[src/rtl/branch_pc_unit_if.sv]
// Fetch-address handshake between the PC unit (master) and instruction memory (slave).
// addr is held stable by the master while valid is high and ready is low.
interface branch_pc_unit_if #(
    parameter int DATA_SIZE = 32
);
    logic                 valid;
    logic                 ready;
    logic [DATA_SIZE-1:0] addr;

    modport master (
        output valid,
        output addr,
        input  ready
    );

    modport slave (
        input  valid,
        input  addr,
        output ready
    );
endinterface

[src/rtl/branch_pc_unit.sv]
// Branch/jump resolution and program counter register for the single-cycle core.
// Redirects or steps the PC on each accepted fetch and counts the taken redirects.
module branch_pc_unit #(
    parameter int                   DATA_SIZE = 32,
    parameter logic [DATA_SIZE-1:0] RESET_PC  = '0,
    parameter int                   CNT_W     = 16
) (
    input  logic                 clk,
    input  logic                 rst_n,
    input  logic                 stall_i,
    input  logic                 is_branch_i,
    input  logic                 is_jal_i,
    input  logic                 is_jalr_i,
    input  logic [2:0]           funct3_i,
    input  logic                 BrEq_i,
    input  logic                 BrLT_i,
    input  logic [DATA_SIZE-1:0] target_i,
    branch_pc_unit_if.master     imem_if,
    output logic                 BrUn_o,
    output logic [DATA_SIZE-1:0] pc_plus4_o,
    output logic                 taken_o,
    output logic                 illegal_br_o,
    output logic                 trap_o,
    output logic [CNT_W-1:0]     taken_cnt_o
);

    typedef enum logic [1:0] {
        BOOT,
        RUN,
        HOLD,
        TRAP
    } state_e;

    state_e               state_q;
    logic [DATA_SIZE-1:0] pc_q;
    logic                 valid_q;
    logic                 trap_q;
    logic [CNT_W-1:0]     cnt_q;

    logic                 cond;
    logic [DATA_SIZE-1:0] redirect_pc;
    logic [DATA_SIZE-1:0] next_pc_d;
    logic                 misaligned;
    logic                 accept;

    // Branch condition, redirect target and fetch-accept decode.
    always_comb begin
        cond = 1'b0;
        unique case (funct3_i)
            3'b000:         cond = BrEq_i;
            3'b001:         cond = ~BrEq_i;
            3'b100, 3'b110: cond = BrLT_i;
            3'b101, 3'b111: cond = ~BrLT_i;
            default:        cond = 1'b0;
        endcase

        BrUn_o       = funct3_i[1];
        illegal_br_o = is_branch_i & (funct3_i[2:1] == 2'b01);
        taken_o      = is_jalr_i | is_jal_i | (is_branch_i & cond);
        pc_plus4_o   = pc_q + DATA_SIZE'(4);

        // JALR takes priority and always clears bit 0 of its target.
        redirect_pc = target_i;
        if (is_jalr_i) begin
            redirect_pc[0] = 1'b0;
        end

        next_pc_d  = taken_o ? redirect_pc : pc_plus4_o;
        misaligned = taken_o & (next_pc_d[1:0] != 2'b00);
        accept     = ((state_q == RUN) || (state_q == HOLD)) & imem_if.ready & ~stall_i;
    end

    // Fetch FSM; the PC only moves on an accepted handshake, and stall overrides ready.
    always_ff @(posedge clk or negedge rst_n) begin
        if (!rst_n) begin
            state_q <= BOOT;
            pc_q    <= RESET_PC;
            valid_q <= 1'b0;
            trap_q  <= 1'b0;
            cnt_q   <= '0;
        end else begin
            unique case (state_q)
                BOOT: begin
                    state_q <= RUN;
                    valid_q <= 1'b1;
                end
                RUN, HOLD: begin
                    if (accept) begin
                        if (misaligned) begin
                            state_q <= TRAP;
                            valid_q <= 1'b0;
                            trap_q  <= 1'b1;
                        end else begin
                            state_q <= RUN;
                            pc_q    <= next_pc_d;
                            if (taken_o && !(&cnt_q)) begin
                                cnt_q <= cnt_q + CNT_W'(1);
                            end
                        end
                    end else begin
                        state_q <= HOLD;
                    end
                end
                TRAP: begin
                    state_q <= TRAP;
                end
                default: begin
                    state_q <= BOOT;
                    valid_q <= 1'b0;
                end
            endcase
        end
    end

    assign imem_if.valid = valid_q;
    assign imem_if.addr  = pc_q;
    assign trap_o        = trap_q;
    assign taken_cnt_o   = cnt_q;

endmodule

[src/flat_wrapper.sv]
// flat-port wrapper written by rule: the top's interface ports become plain ports
module branch_pc_unit_flat 
#(
    parameter int                   DATA_SIZE = 32,
    parameter logic [DATA_SIZE-1:0] RESET_PC  = '0,
    parameter int                   CNT_W     = 16
)
  (clk, rst_n, stall_i, is_branch_i, is_jal_i, is_jalr_i, funct3_i, BrEq_i, BrLT_i, target_i, BrUn_o, pc_plus4_o, taken_o, illegal_br_o, trap_o, taken_cnt_o, imem_if_valid, imem_if_addr, imem_if_ready);
  branch_pc_unit_if #(.DATA_SIZE(DATA_SIZE)) imem_if_i ();
  input  logic clk;
  input  logic rst_n;
  input  logic stall_i;
  input  logic is_branch_i;
  input  logic is_jal_i;
  input  logic is_jalr_i;
  input  logic [2:0] funct3_i;
  input  logic BrEq_i;
  input  logic BrLT_i;
  input  logic [DATA_SIZE-1:0] target_i;
  output logic BrUn_o;
  output logic [DATA_SIZE-1:0] pc_plus4_o;
  output logic taken_o;
  output logic illegal_br_o;
  output logic trap_o;
  output logic [CNT_W-1:0] taken_cnt_o;
  output wire logic [$bits(imem_if_i.valid)-1:0] imem_if_valid;
  output wire logic [$bits(imem_if_i.addr)-1:0] imem_if_addr;
  input wire logic [$bits(imem_if_i.ready)-1:0] imem_if_ready;
  assign imem_if_valid = imem_if_i.valid;
  assign imem_if_addr = imem_if_i.addr;
  assign imem_if_i.ready = imem_if_ready;
  branch_pc_unit #(.DATA_SIZE(DATA_SIZE), .RESET_PC(RESET_PC), .CNT_W(CNT_W)) u_core (.clk(clk), .rst_n(rst_n), .stall_i(stall_i), .is_branch_i(is_branch_i), .is_jal_i(is_jal_i), .is_jalr_i(is_jalr_i), .funct3_i(funct3_i), .BrEq_i(BrEq_i), .BrLT_i(BrLT_i), .target_i(target_i), .imem_if(imem_if_i), .BrUn_o(BrUn_o), .pc_plus4_o(pc_plus4_o), .taken_o(taken_o), .illegal_br_o(illegal_br_o), .trap_o(trap_o), .taken_cnt_o(taken_cnt_o));
endmodule
[config.mk]
export PLATFORM = ihp-sg13g2
export DESIGN_NAME = branch_pc_unit_flat
export DESIGN_NICKNAME = d
export VERILOG_FILES = /design/src/rtl/branch_pc_unit_if.sv /design/src/rtl/branch_pc_unit.sv /design/src/flat_wrapper.sv
export SDC_FILE = /design/constraint.sdc
export NUM_CORES = 1
export LEC_CHECK = 0
export BUFFER_PORTS_ARGS = -buffer_cell sg13g2_buf_2
export CAP_MARGIN = 20
export CORE_MARGIN = 22
export CORE_UTILIZATION = 35
export DETAILED_ROUTE_END_ITERATION = 16
export SLEW_MARGIN = 20
export SYNTH_ARGS = -nofsm -noshare
export SYNTH_HDL_FRONTEND = slang
export SYNTH_SLANG_ARGS = --single-unit
export TNS_END_PERCENT = 100
[constraint.sdc]
create_clock -name clk -period 2.6 [get_ports clk]
set_input_delay 0.52 -clock clk [delete_from_list [all_inputs] [get_ports clk]]
set_output_delay 0.52 -clock clk [all_outputs]
set_load 0.005 [all_outputs]
* Word level (Yosys, flattened, before mapping)
Cells that the tools add are included.
** Storage, ports and cells
- Input bits :: 44
- Logic and storage cells :: 53
- Bits in registers :: 52
- Output and inout port bits :: 85
** Cells by class
- Equality and inequality tests :: 11
- Mux-type cells :: 9
- $add $sub $neg :: 2
- Bitwise operators :: 11
- Reductions and logical operators :: 15
** Operator list (number)
- 32-bit by 3-bit adder with 32-bit output (second input constant) :: 1
- 32-bit 2-to-1 mux :: 1
- 16-bit by 1-bit adder with 16-bit output (second input constant) :: 1
- 16-bit AND reduction :: 1
- 3-bit equality test (second input constant) :: 4
- 3-bit AND reduction :: 3
- 2-bit case mux with 3 select lines :: 1
- 2-bit OR reduction :: 3
- 1-bit AND :: 5
- 2-bit by 1-bit equality test with 1-bit output (second input constant) :: 2
- 2-bit equality test (second input constant) :: 2
- 2-bit 2-to-1 mux :: 2
- 2-bit by 1-bit != test with 1-bit output (second input constant) :: 2
- 1-bit NOT :: 4
- 1-bit case mux with 4 select lines :: 1
- 4-bit AND reduction :: 1
- 2-bit nonzero test :: 2
- 3-bit by 1-bit equality test with 1-bit output (second input constant) :: 1
- 3-bit logical NOT :: 1
- 1-bit 2-to-1 mux :: 3
- 2-bit logical NOT :: 1
- 1-bit bitwise OR :: 2
- 1-bit case mux with 2 select lines :: 1
- 1-bit logical AND :: 1
- other kinds (2) :: 2

* Logic depth before layout (Yosys ltp)
Gate-level depths: netlist (run 1).
- Depth after elaboration :: 11
- Mapped depth :: 8
- Mapped depth without buffers :: 6

* Least setup slack after synthesis (run 1)
Ideal clock, no wire load.
- Path type :: register to output
- Start :: reg u_core.pc_q[14], in the netlist u_core.imem_if.addr[14]
- End :: out pc_plus4_o[31]
- Path buffers :: 0
- Data arrival time :: 1.260 ns
- Cell stages (with the launch flop) :: 7
- Data required time :: 2.080 ns
- Slack :: 0.820 ns
- Cell sequence :: dfrbpq_1 and4_1 nand4_1 nor4_2 nand4_1 xor2_1 inv_1
** On the way
- Word-level cells in the longest chain between the ends :: 1
** Ends and longest elaborated chain
- start: declaration :: RTL line branch_pc_unit.sv:35 : logic [DATA_SIZE-1:0] pc_q;
- start signal: assignment :: RTL line branch_pc_unit.sv:95 : pc_q <= next_pc_d;
- 32-bit by 3-bit adder with 32-bit output :: RTL line branch_pc_unit.sv:60 : pc_plus4_o = pc_q + DATA_SIZE'(4);
- end: declaration :: RTL line flat_wrapper.sv:21 : output logic [DATA_SIZE-1:0] pc_plus4_o;
Every way passes these cells.

* Worst setup path in the final report (run 1)
- Start :: reg u_core.pc_q[2], in the netlist u_core.imem_if.addr[2]
- End :: out pc_plus4_o[31]
The elaborated chain is that of the path after synthesis.

==> results of run 1 <==
==> power breakdown <==
group / internal [mW] / switching [mW]
registers: 1.36 / 0.203
logic: 0.470 / 0.438
clock network: 0.133 / 0.184
==> flip-flops by register name, summed over array words and instances (netlist names) <==
name	count
u_core.state_q	2
u_core.imem_if.addr	32
u_core.taken_cnt_o	16
u_core.imem_if.valid	1
u_core.trap_o	1
==> stage by stage <==
| step | cell area [um^2] | worst slack (ps) | utilization [%] |
|---|---|---|---|
| detailed placement | 6950 | 453 | 43.6 |
| global route | 7100 | 35.8 | 44.6 |
| global placement | 6950 | 539 | 43.6 |
| finish | 7100 | 191 | 44.6 |
| floorplan | 5720 | 820 | - |
| CTS | 7100 | 174 | 44.6 |
==> worst max-delay path by stage <==
stage / from / end / slack, ps / cells after the start
finish: u_core.imem_if.addr[2] / pc_plus4_o[31] / 190 / 7
CTS: u_core.imem_if.addr[2] / pc_plus4_o[31] / 170 / 7
global placement: u_core.imem_if.addr[14] / pc_plus4_o[31] / 540 / 7
detailed placement: u_core.imem_if.addr[2] / pc_plus4_o[31] / 450 / 7
global route: u_core.imem_if.addr[14] / pc_plus4_o[31] / 40 / 7
floorplan: u_core.imem_if.addr[14] / pc_plus4_o[31] / 820 / 6
==> cells by family (layout without fill, tap and decap cells) <==
kind of cell,after synthesis,after routing
XOR/XNOR,30,30
AND/OR/NAND/NOR,181,181
AO/OA/AOI/OAI,73,73
multiplexers,2,2
flip-flops,52,52
buffers and inverters,40,190
==> placed cells by master, fill, tap and decap left out, types with 15 or more instances in the layout <==
cell type,Yosys,routed
sg13g2_dfrbpq_1,52,52
sg13g2_a21oi_1,15,15
sg13g2_or2_1,15,15
sg13g2_nand4_1,17,17
sg13g2_buf_1,13,21
sg13g2_buf_2,0,129
sg13g2_nand2_1,41,41
sg13g2_o21ai_1,25,25
sg13g2_inv_1,26,30
sg13g2_nand3_1,19,19
sg13g2_a22oi_1,21,21
sg13g2_nor2_1,26,26
sg13g2_and2_1,17,17
sg13g2_xnor2_1,20,20
==> area by class of cell <==
class	instances	area, um^2
Clock buffer	9	131
Clock inverter	4	21.8
Fill cell	1037	8820
Inverter	26	142
Multi-Input combinational cell	286	2920
Sequential cell	52	2550
Timing Repair Buffer	151	1340
==> layer usage <==
metal / up-vias / share of wire (%) / GRT usage, %
Metal5: - / 0 / 0
Metal1: 1668 / - / -
Metal4: 0 / 0.83 / 0
Metal2: 1461 / 50 / 16.3
Metal3: 30 / 49 / 12.0
==> metrics.md, run 1 <==
| Metric | Value |
|---|---|
| Slowest cell on the critical path | sg13g2_nand4_1 |
| Depth of the CTS H-tree | 3 |
| Worst min-delay path startpoint | u_core.imem_if.addr[1] |
| Fmax | 415 MHz |
| HPWL after detailed placement | 12,800 um |
| Share of the synthesized area in compound gates (AO/OA/AOI/OAI) | 13.2% |
| Total placed cells including tap cells | 515 |
| Setup Buffers After CTS | 0 |
| WP data required | 2080 ps |
| Standard cell core area | 15,900 um^2 |
| Source of the worst register-to-register timing path | u_core.imem_if.addr[2] |
| Pwr dens | 392 nW/um^2 |
| Antenna cell count | 0 |
| Worst hold path type | reg2reg |
| I/O Pins | 129 |
| Avg WL per Cell | 29.4 um |
| Taps Inserted | 0 |
| Vias in the first global route | 3,310 |
| Drt first pass iters | 5 |
| Outcome | finished, final reports clean |
| Yosys warning count | 1 |
| Routability congestion estimate from global placement | 0.562 |
| Final number of hold-violating endpoints | 0 |
| Slew at the pin with the worst max-slew slack | 463 ps |
| Final clock skew | 6.77 ps |
| Worst Path Arrival | 1890 ps |
| Headroom to the max-slew limit | 81.5% |
| Finish-stage setup viols | 0 |
| Critical Path End Type | primary output |
| Maximum ir drop on the vdd rail | 2.92 mV |
| Leakage power of the design | 573 nW |
| Post-route setup TNS | 0 ps |
| Number of buffers added by the clock tree synthesis step | 9 |
| Buf+Inv Stages, Crit Path | 2 |
| Mapped Area | 5720 um^2 |
| Cell count after synthesis | 378 |
| Number of max-fanout violations in the final report | 0 |
| Cell accounting for the most synthesized area | sg13g2_dfrbpq_1 |
| Setup repair after global routing missed its margin | false |
| Area of the die | 29,500 um^2 |
| Share of final-layout standard cells stronger than drive strength 1 | 27.5% |
| Pins Over Slew Limit | 0 |
| Die width | 172 um |
| Root Buffer | sg13g2_buf_4 |
| Antenna violations before repair | 0 |
| Count leader, synth | sg13g2_dfrbpq_1 |
| Setup slack, reg-to-reg | 830 ps |
| Clock-pin slew of the registers on the worst-case setup and hold paths | 50 ps |
| Maximum number of pins on one net before global-route repair | 9 |
| Count of vias placed by the detailed router | 3,159 |
| Crit Reg-Reg Endpoint | u_core.imem_if.addr[31] |
| Leading cell types by count after synthesis | sg13g2_dfrbpq_1, sg13g2_nand2_1, sg13g2_inv_1, sg13g2_nor2_1, sg13g2_o21ai_1 |
| Synthesis-to-layout area growth | 24.1% |
| Max-capacitance violation count | 0 |
| Synthesized-area fraction occupied by xor and xnor cells | 7.61% |
| Total Power Consumption | 2.79 mW |
| Vias/cell | 5.98 |
| Critical path startpoint category | register |
| Final wirelength | 15,500 um |
| Total length of routed Metal4 wires | 129 um |
| Crit path time final | 2410 ps |
| Simple-gate share of the synthesized area | 29.6% |
| Clock latency reported for the late side of the worst-skew pair | 240 ps |
| Number of different library cells in the post-synthesis netlist | 30 |
| Global-route wire length before repair | 22,800 um |
| CTS tree | built |
| Post-route non-filler standard cell count | 528 |
| CTS resizes | 0 |
| Top delay family on crit path | simple AND/OR/NAND/NOR gates |
| Starting DRC count in detailed routing | 164 |
| Quantity of I/O buffers inserted on ports | 128 |
| Critical-path maximum fanout | 7 |
| Number of placement rows | 33 |
| Worst Hold Depth | 1 |
| Average footprint of a synthesized cell | 15.1 um^2 |
| Remaining global-route overflow | 0 |
| Kind of critical path | reg2out |
| Post-detailed-route DRC marker count | 0 |
| Overall track demand over capacity in global routing | 6.96% |
| Maximum root-to-sink buffer count | 2 |
| Number of nets in the layout | 570 |
| CTS Hold Bufs | 0 |
| Metal2 layer wirelength in the final routing | 7840 um |
| Num Clock Sinks | 52 |
| Largest incremental delay on the critical path | 340 ps |
| Multiplexer share of the synthesized area | 0.634% |
| Most used cell along the critical path | sg13g2_nand4_1 |
| Initial Utilization | 35.9% |
| Length of routed Metal3 wiring | 7570 um |
| Proportion of synthesized chip area in sequential cells | 44.5% |
| Period Utilization, post-route | 92.6% |
| Die span in y | 172 um |
| Portion of synthesized cell area occupied by the leading cell type | 44.5% |
| Cells traversed along the worst timing path | and2_1, nand4_1, nor4_2, nand4_1, xor2_1, inv_1, buf_2 |
| Biggest area contributors in the synthesized netlist | sg13g2_dfrbpq_1, sg13g2_nand2_1, sg13g2_xnor2_1, sg13g2_a22oi_1, sg13g2_o21ai_1 |
| Net count of the mapped netlist | 422 |
| Main combinational cell family by area after synthesis | simple AND/OR/NAND/NOR gates |
| Residual antenna-violating net count after detailed routing | 0 |
| Synthesis-stage register bit count | 52 |
| Leading register cell type out of synthesis | sg13g2_dfrbpq_1 |
| Capture endpoint of the worst hold path | u_core.imem_if.addr[1] |
| Worst Hold Margin | 286 ps |
| Cells on worst reg2reg path | 6 |
Power figures use the tool's default switching activity.
==> run 2: changes to the inputs <==
CELL_PAD_IN_SITES_DETAIL_PLACEMENT = 0   (was unset)
CELL_PAD_IN_SITES_GLOBAL_PLACEMENT = 1   (was unset)
PLACE_DENSITY_LB_ADDON = 0.1   (was unset)
==> metrics.md, run 2 (synthesis results as in run 1) <==
| Metric | Value |
|---|---|
| Number of max-fanout violations in the final report | 0 |
| Total length of routed Metal4 wires | 179 um |
| Max-capacitance violation count | 0 |
| WP data required | 2080 ps |
| Finish-stage setup viols | 0 |
| Synthesis-to-layout area growth | 24.4% |
| Critical-path maximum fanout | 8 |
| Critical Path End Type | primary output |
| HPWL after detailed placement | 12,700 um |
| Post-route setup TNS | 0 ps |
| Count of vias placed by the detailed router | 3,109 |
| Quantity of I/O buffers inserted on ports | 128 |
| Vias/cell | 5.85 |
| Global-route wire length before repair | 22,600 um |
| Share of final-layout standard cells stronger than drive strength 1 | 27.1% |
| Area of the die | 29,500 um^2 |
| Maximum number of pins on one net before global-route repair | 9 |
| Critical path startpoint | u_core.imem_if.addr[14] |
| Count of fill cells added during filler insertion | 1,025 |
| Die width | 172 um |
| Maximum ir drop on the vdd rail | 2.97 mV |
| Crit path time final | 2390 ps |
| Routability congestion estimate from global placement | 0.536 |
| Remaining global-route overflow | 0 |
| Metal2 layer wirelength in the final routing | 8160 um |
| CTS Hold Bufs | 0 |
| Slew at the pin with the worst max-slew slack | 386 ps |
| Initial Utilization | 35.9% |
| Number of buffers added by the clock tree synthesis step | 9 |
| Root Buffer | sg13g2_buf_4 |
| Leakage power of the design | 576 nW |
| Fmax | 418 MHz |
| Final critical-path setup slack | 208 ps |
| Kind of critical path | reg2out |
| Final standard cell area without fillers | 7120 um^2 |
| Final clock skew | 6.61 ps |
| Maximum root-to-sink buffer count | 2 |
| Starting DRC count in detailed routing | 127 |
| Length of routed Metal3 wiring | 7010 um |
| Drt first pass iters | 4 |
| Avg WL per Cell | 28.9 um |
| Outcome | finished, final reports clean |
| Post-detailed-route DRC marker count | 0 |
| CTS resizes | 0 |
| Taps Inserted | 0 |
| Worst hold path type | reg2reg |
| Setup slack, reg-to-reg | 840 ps |
| Die span in y | 172 um |
| Number of nets in the layout | 573 |
| Depth of the CTS H-tree | 3 |
| CTS tree | built |
| Post-route non-filler standard cell count | 531 |
| Clock latency reported for the late side of the worst-skew pair | 240 ps |
| Pwr dens | 388 nW/um^2 |
| Crit Reg-Reg Endpoint | u_core.imem_if.addr[31] |
| Flip-flop count of the largest register after layout | 32 |
| Final wirelength | 15,400 um |
| Worst Path Arrival | 1870 ps |
| Pins Over Slew Limit | 0 |
| Standard cell core area | 15,900 um^2 |
| Vias in the first global route | 3,310 |
| Residual antenna-violating net count after detailed routing | 0 |
| Clock-pin slew of the registers on the worst-case setup and hold paths | 50 ps |
| Headroom to the max-slew limit | 84.6% |
| Source of the worst register-to-register timing path | u_core.imem_if.addr[14] |
| Period Utilization, post-route | 92.0% |
| Worst Hold Depth | 1 |
| Most common cell after layout, fill and taps aside | sg13g2_buf_2 |
| Num Clock Sinks | 52 |
| Antenna violations before repair | 0 |
| Worst min-delay path startpoint | u_core.imem_if.addr[0] |
| Number of placement rows | 33 |
| Cells on worst reg2reg path | 6 |
| Critical path startpoint category | register |
| Total Power Consumption | 2.76 mW |
| Final number of hold-violating endpoints | 0 |
| Placed cell area | 6970 um^2 |
| Total placed cells including tap cells | 518 |
| Overall track demand over capacity in global routing | 6.98% |
| Top library cells by usage in the layout, fill and taps aside | sg13g2_buf_2, sg13g2_dfrbpq_1, sg13g2_nand2_1, sg13g2_inv_1, sg13g2_nor2_1 |
| Setup repair after global routing missed its margin | false |
| Post-Place Worst Slack | 492 ps |
| Setup Buffers After CTS | 0 |
| I/O Pins | 129 |
| Antenna cell count | 0 |
| Capture endpoint of the worst hold path | u_core.imem_if.addr[0] |
[run 2: cell types whose count changed in the layout (fill, tap and decap cells not counted)]
cell / previous run / this run
sg13g2_buf_4: 10 / 9
sg13g2_buf_1: 21 / 25
[run 2: critical path: stages, from the launching register on]
cell and delay [ps]:
sg13g2_dfrbpq_1 270, sg13g2_and4_1 230, sg13g2_nand4_1 320, sg13g2_nor4_2 350, sg13g2_nand4_1 200, sg13g2_xor2_1 140, sg13g2_inv_1 40, sg13g2_buf_2 70
[run 2: how the worst max path moves through the flow]
stage                           to  slack, ps  depth (start not counted)
floorplan           pc_plus4_o[31]        820                          6
global placement    pc_plus4_o[31]        510                          7
CTS                 pc_plus4_o[31]        200                          7
global route        pc_plus4_o[31]         20                          7
finish              pc_plus4_o[31]        210                          7
detailed placement  pc_plus4_o[31]        490                          7
[run 2: area by class of cell]
type,instances,area (um^2),area share [%]
Inverter,26,142,1.99
Timing Repair Buffer,154,1350,19.0
Clock buffer,9,131,1.84
Clock inverter,4,21.8,0.306
Multi-Input combinational cell,286,2920,41.1
Sequential cell,52,2550,35.8
[run 2: per-layer routing]
layer	share of wire [%]	up-vias	GRT usage, %
Metal1	-	1672	-
Metal2	53	1407	17.2
Metal5	0	-	0
Metal3	46	30	11.4
Metal4	1.2	0	0
[run 2: through the flow]
stage | hold slack [ps] | utilization (%)
final | 288 | 44.7
after global routing | 310 | 44.7
after CTS | 293 | 44.7
after detailed placement | 276 | 43.7
after global placement | 275 | 43.7
after floorplan | 271 | -
[run 2: power breakdown]
part / total (mW) / switching, mW / internal, mW
combinational: 0.892 / 0.422 / 0.469
sequential: 1.56 / 0.198 / 1.36
clock: 0.310 / 0.177 / 0.132
==> run 3: changes to the inputs <==
GPL_ROUTABILITY_DRIVEN = 0   (was unset)
PLACE_DENSITY = 0.76   (was unset)
PLACE_DENSITY_LB_ADDON = unset   (was 0.1)
RECOVER_POWER = 100   (was unset)
==> metrics.md, run 3 (synthesis results as in run 1) <==
| Metric | Value |
|---|---|
| Outcome | finished, final reports clean |
| Source of the worst register-to-register timing path | u_core.state_q[1] |
| Switching fraction of total power | 30.0% |
| Die width | 172 um |
| Cells on worst reg2reg path | 6 |
| Kind of critical path | reg2out |
| Headroom to the max-slew limit | 70.1% |
| Fmax | 451 MHz |
| Critical-path maximum fanout | 6 |
| Leakage power of the design | 578 nW |
| Max-capacitance violation count | 0 |
| Setup Buffers After CTS | 0 |
| Taps Inserted | 0 |
| Sequential Power Share | 58.3% |
| Setup repair after global routing missed its margin | false |
| Maximum root-to-sink buffer count | 2 |
| Number of nets in the layout | 574 |
| Vias in the first global route | 3,305 |
| Internal power of the cells | 1.87 mW |
| Critical Path End Type | primary output |
| Utilization of the core after routing | 43.6% |
| Number of max-fanout violations in the final report | 0 |
| Overall track demand over capacity in global routing | 6.94% |
| Post-route setup TNS | 0 ps |
| Pwr dens | 385 nW/um^2 |
| Final wirelength | 15,300 um |
| Crit path time final | 2220 ps |
| Share of final-layout standard cells stronger than drive strength 1 | 10.5% |
| Pins Over Slew Limit | 0 |
| Switching power of the nets | 803 uW |
| Most common cell after layout, fill and taps aside | sg13g2_buf_1 |
| Post-detailed-route DRC marker count | 0 |
| Setup slack, reg-to-reg | 830 ps |
| Clock power share | 11.7% |
| I/O Pins | 129 |
| Flip-flop count of the largest register after layout | 32 |
| Standard cell core area | 15,900 um^2 |
| Vias/cell | 5.86 |
| Finish-stage setup viols | 0 |
| WP data required | 2080 ps |
| Antenna cell count | 0 |
| Avg WL per Cell | 28.7 um |
| Area of the die | 29,500 um^2 |
| Final number of hold-violating endpoints | 0 |
| HPWL after detailed placement | 12,700 um |
| CTS Hold Bufs | 0 |
| Maximum ir drop on the vdd rail | 2.69 mV |
| Crit Reg-Reg Endpoint | u_core.taken_cnt_o[3] |
| Quantity of I/O buffers inserted on ports | 128 |
| Synthesis-to-layout area growth | 21.5% |
| Num Clock Sinks | 52 |
| Count of vias placed by the detailed router | 3,120 |
| CTS resizes | 0 |
| Drt first pass iters | 4 |
| Residual antenna-violating net count after detailed routing | 0 |
| Worst Path Arrival | 1700 ps |
| Depth of the CTS H-tree | 3 |
| Critical path startpoint category | register |
| Starting DRC count in detailed routing | 131 |
| Clock latency reported for the late side of the worst-skew pair | 240 ps |
| Portion of total power attributed to combinational logic | 29.9% |
| Top library cells by usage in the layout, fill and taps aside | sg13g2_buf_1, sg13g2_dfrbpq_1, sg13g2_buf_2, sg13g2_nand2_1, sg13g2_inv_1 |
| CTS tree | built |
| Number of placement rows | 33 |
| Worst setup path end | pc_plus4_o[20] |
| Antenna violations before repair | 0 |
| Initial Utilization | 35.9% |
| Clock-pin slew of the registers on the worst-case setup and hold paths | 50 ps |
| Critical path startpoint | u_core.imem_if.addr[5] |
| Remaining global-route overflow | 0 |
| Final clock skew | 9.23 ps |
| Number of buffers added by the clock tree synthesis step | 9 |
| Slew at the pin with the worst max-slew slack | 750 ps |
| Die span in y | 172 um |
| Global-route wire length before repair | 22,800 um |
| Count of fill cells added during filler insertion | 1,046 |
| Root Buffer | sg13g2_buf_4 |
| Worst hold path type | reg2reg |
| Maximum number of pins on one net before global-route repair | 9 |
| Period Utilization, post-route | 85.3% |
[run 3: cell count changes in the layout (fill, tap and decap cells not counted), sizes merged]
| cell | previous run | this run |
|---|---|---|
| buf | 163 | 164 |
[run 3: per-stage QoR]
stage               power [mW]  hold slack [ps]  instance area, um^2  instances  worst slack [ps]
global route              2.83              311                 6950        532               186
floorplan                 1.95              271                 5720        378               820
CTS                       2.80              296                 7120        532               345
detailed placement        2.49              280                 6970        519               606
global placement          2.48              278                 6970        519               608
finish                    2.67              287                 6950        532               383
[run 3: cell type report]
cell class	instances	area (um^2)	share of cell area [%]
inverters	26	142	2.04
multi-input cells	286	2910	41.8
repair buffers	155	1200	17.3
clock buffers	9	131	1.88
clock inverters	4	21.8	0.313
flip-flops and latches	52	2550	36.6
[run 3: worst min-delay path by stage]
stage                           startpoint                      to  slack (ps)  depth (start not counted)
CTS                 u_core.imem_if.addr[0]  u_core.imem_if.addr[0]         300                          1
global placement    u_core.imem_if.addr[0]  u_core.imem_if.addr[0]         280                          1
detailed placement  u_core.imem_if.addr[0]  u_core.imem_if.addr[0]         280                          1
finish              u_core.imem_if.addr[0]  u_core.imem_if.addr[0]         290                          1
floorplan           u_core.imem_if.addr[0]  u_core.imem_if.addr[0]         270                          1
global route        u_core.imem_if.addr[0]  u_core.imem_if.addr[0]         310                          1
[run 3: power groups by stage]
stage	clock, mW	combinational (mW)	sequential (mW)
after global placement	0	0.910	1.57
after detailed placement	0	0.913	1.58
after floorplan	0	0.415	1.53
final	0.313	0.801	1.56
after global routing	0.348	0.898	1.59
after CTS	0.322	0.917	1.56
[run 3: worst max-delay path: stages (launching register included)]
cell	delay, ps
sg13g2_dfrbpq_1	260
sg13g2_nand4_1	290
sg13g2_nor4_1	400
sg13g2_nand4_1	220
sg13g2_and2_1	130
sg13g2_or2_1	100
sg13g2_buf_1	70
[run 3: routing by layer]
metal	track usage, %	wire, um	share of wire [%]	vias to the layer above
Metal3	12.1	7520	49	35
Metal1	-	-	-	1683
Metal5	0	0	0	-
Metal2	16.1	7620	50	1402
Metal4	0	149	0.97	0
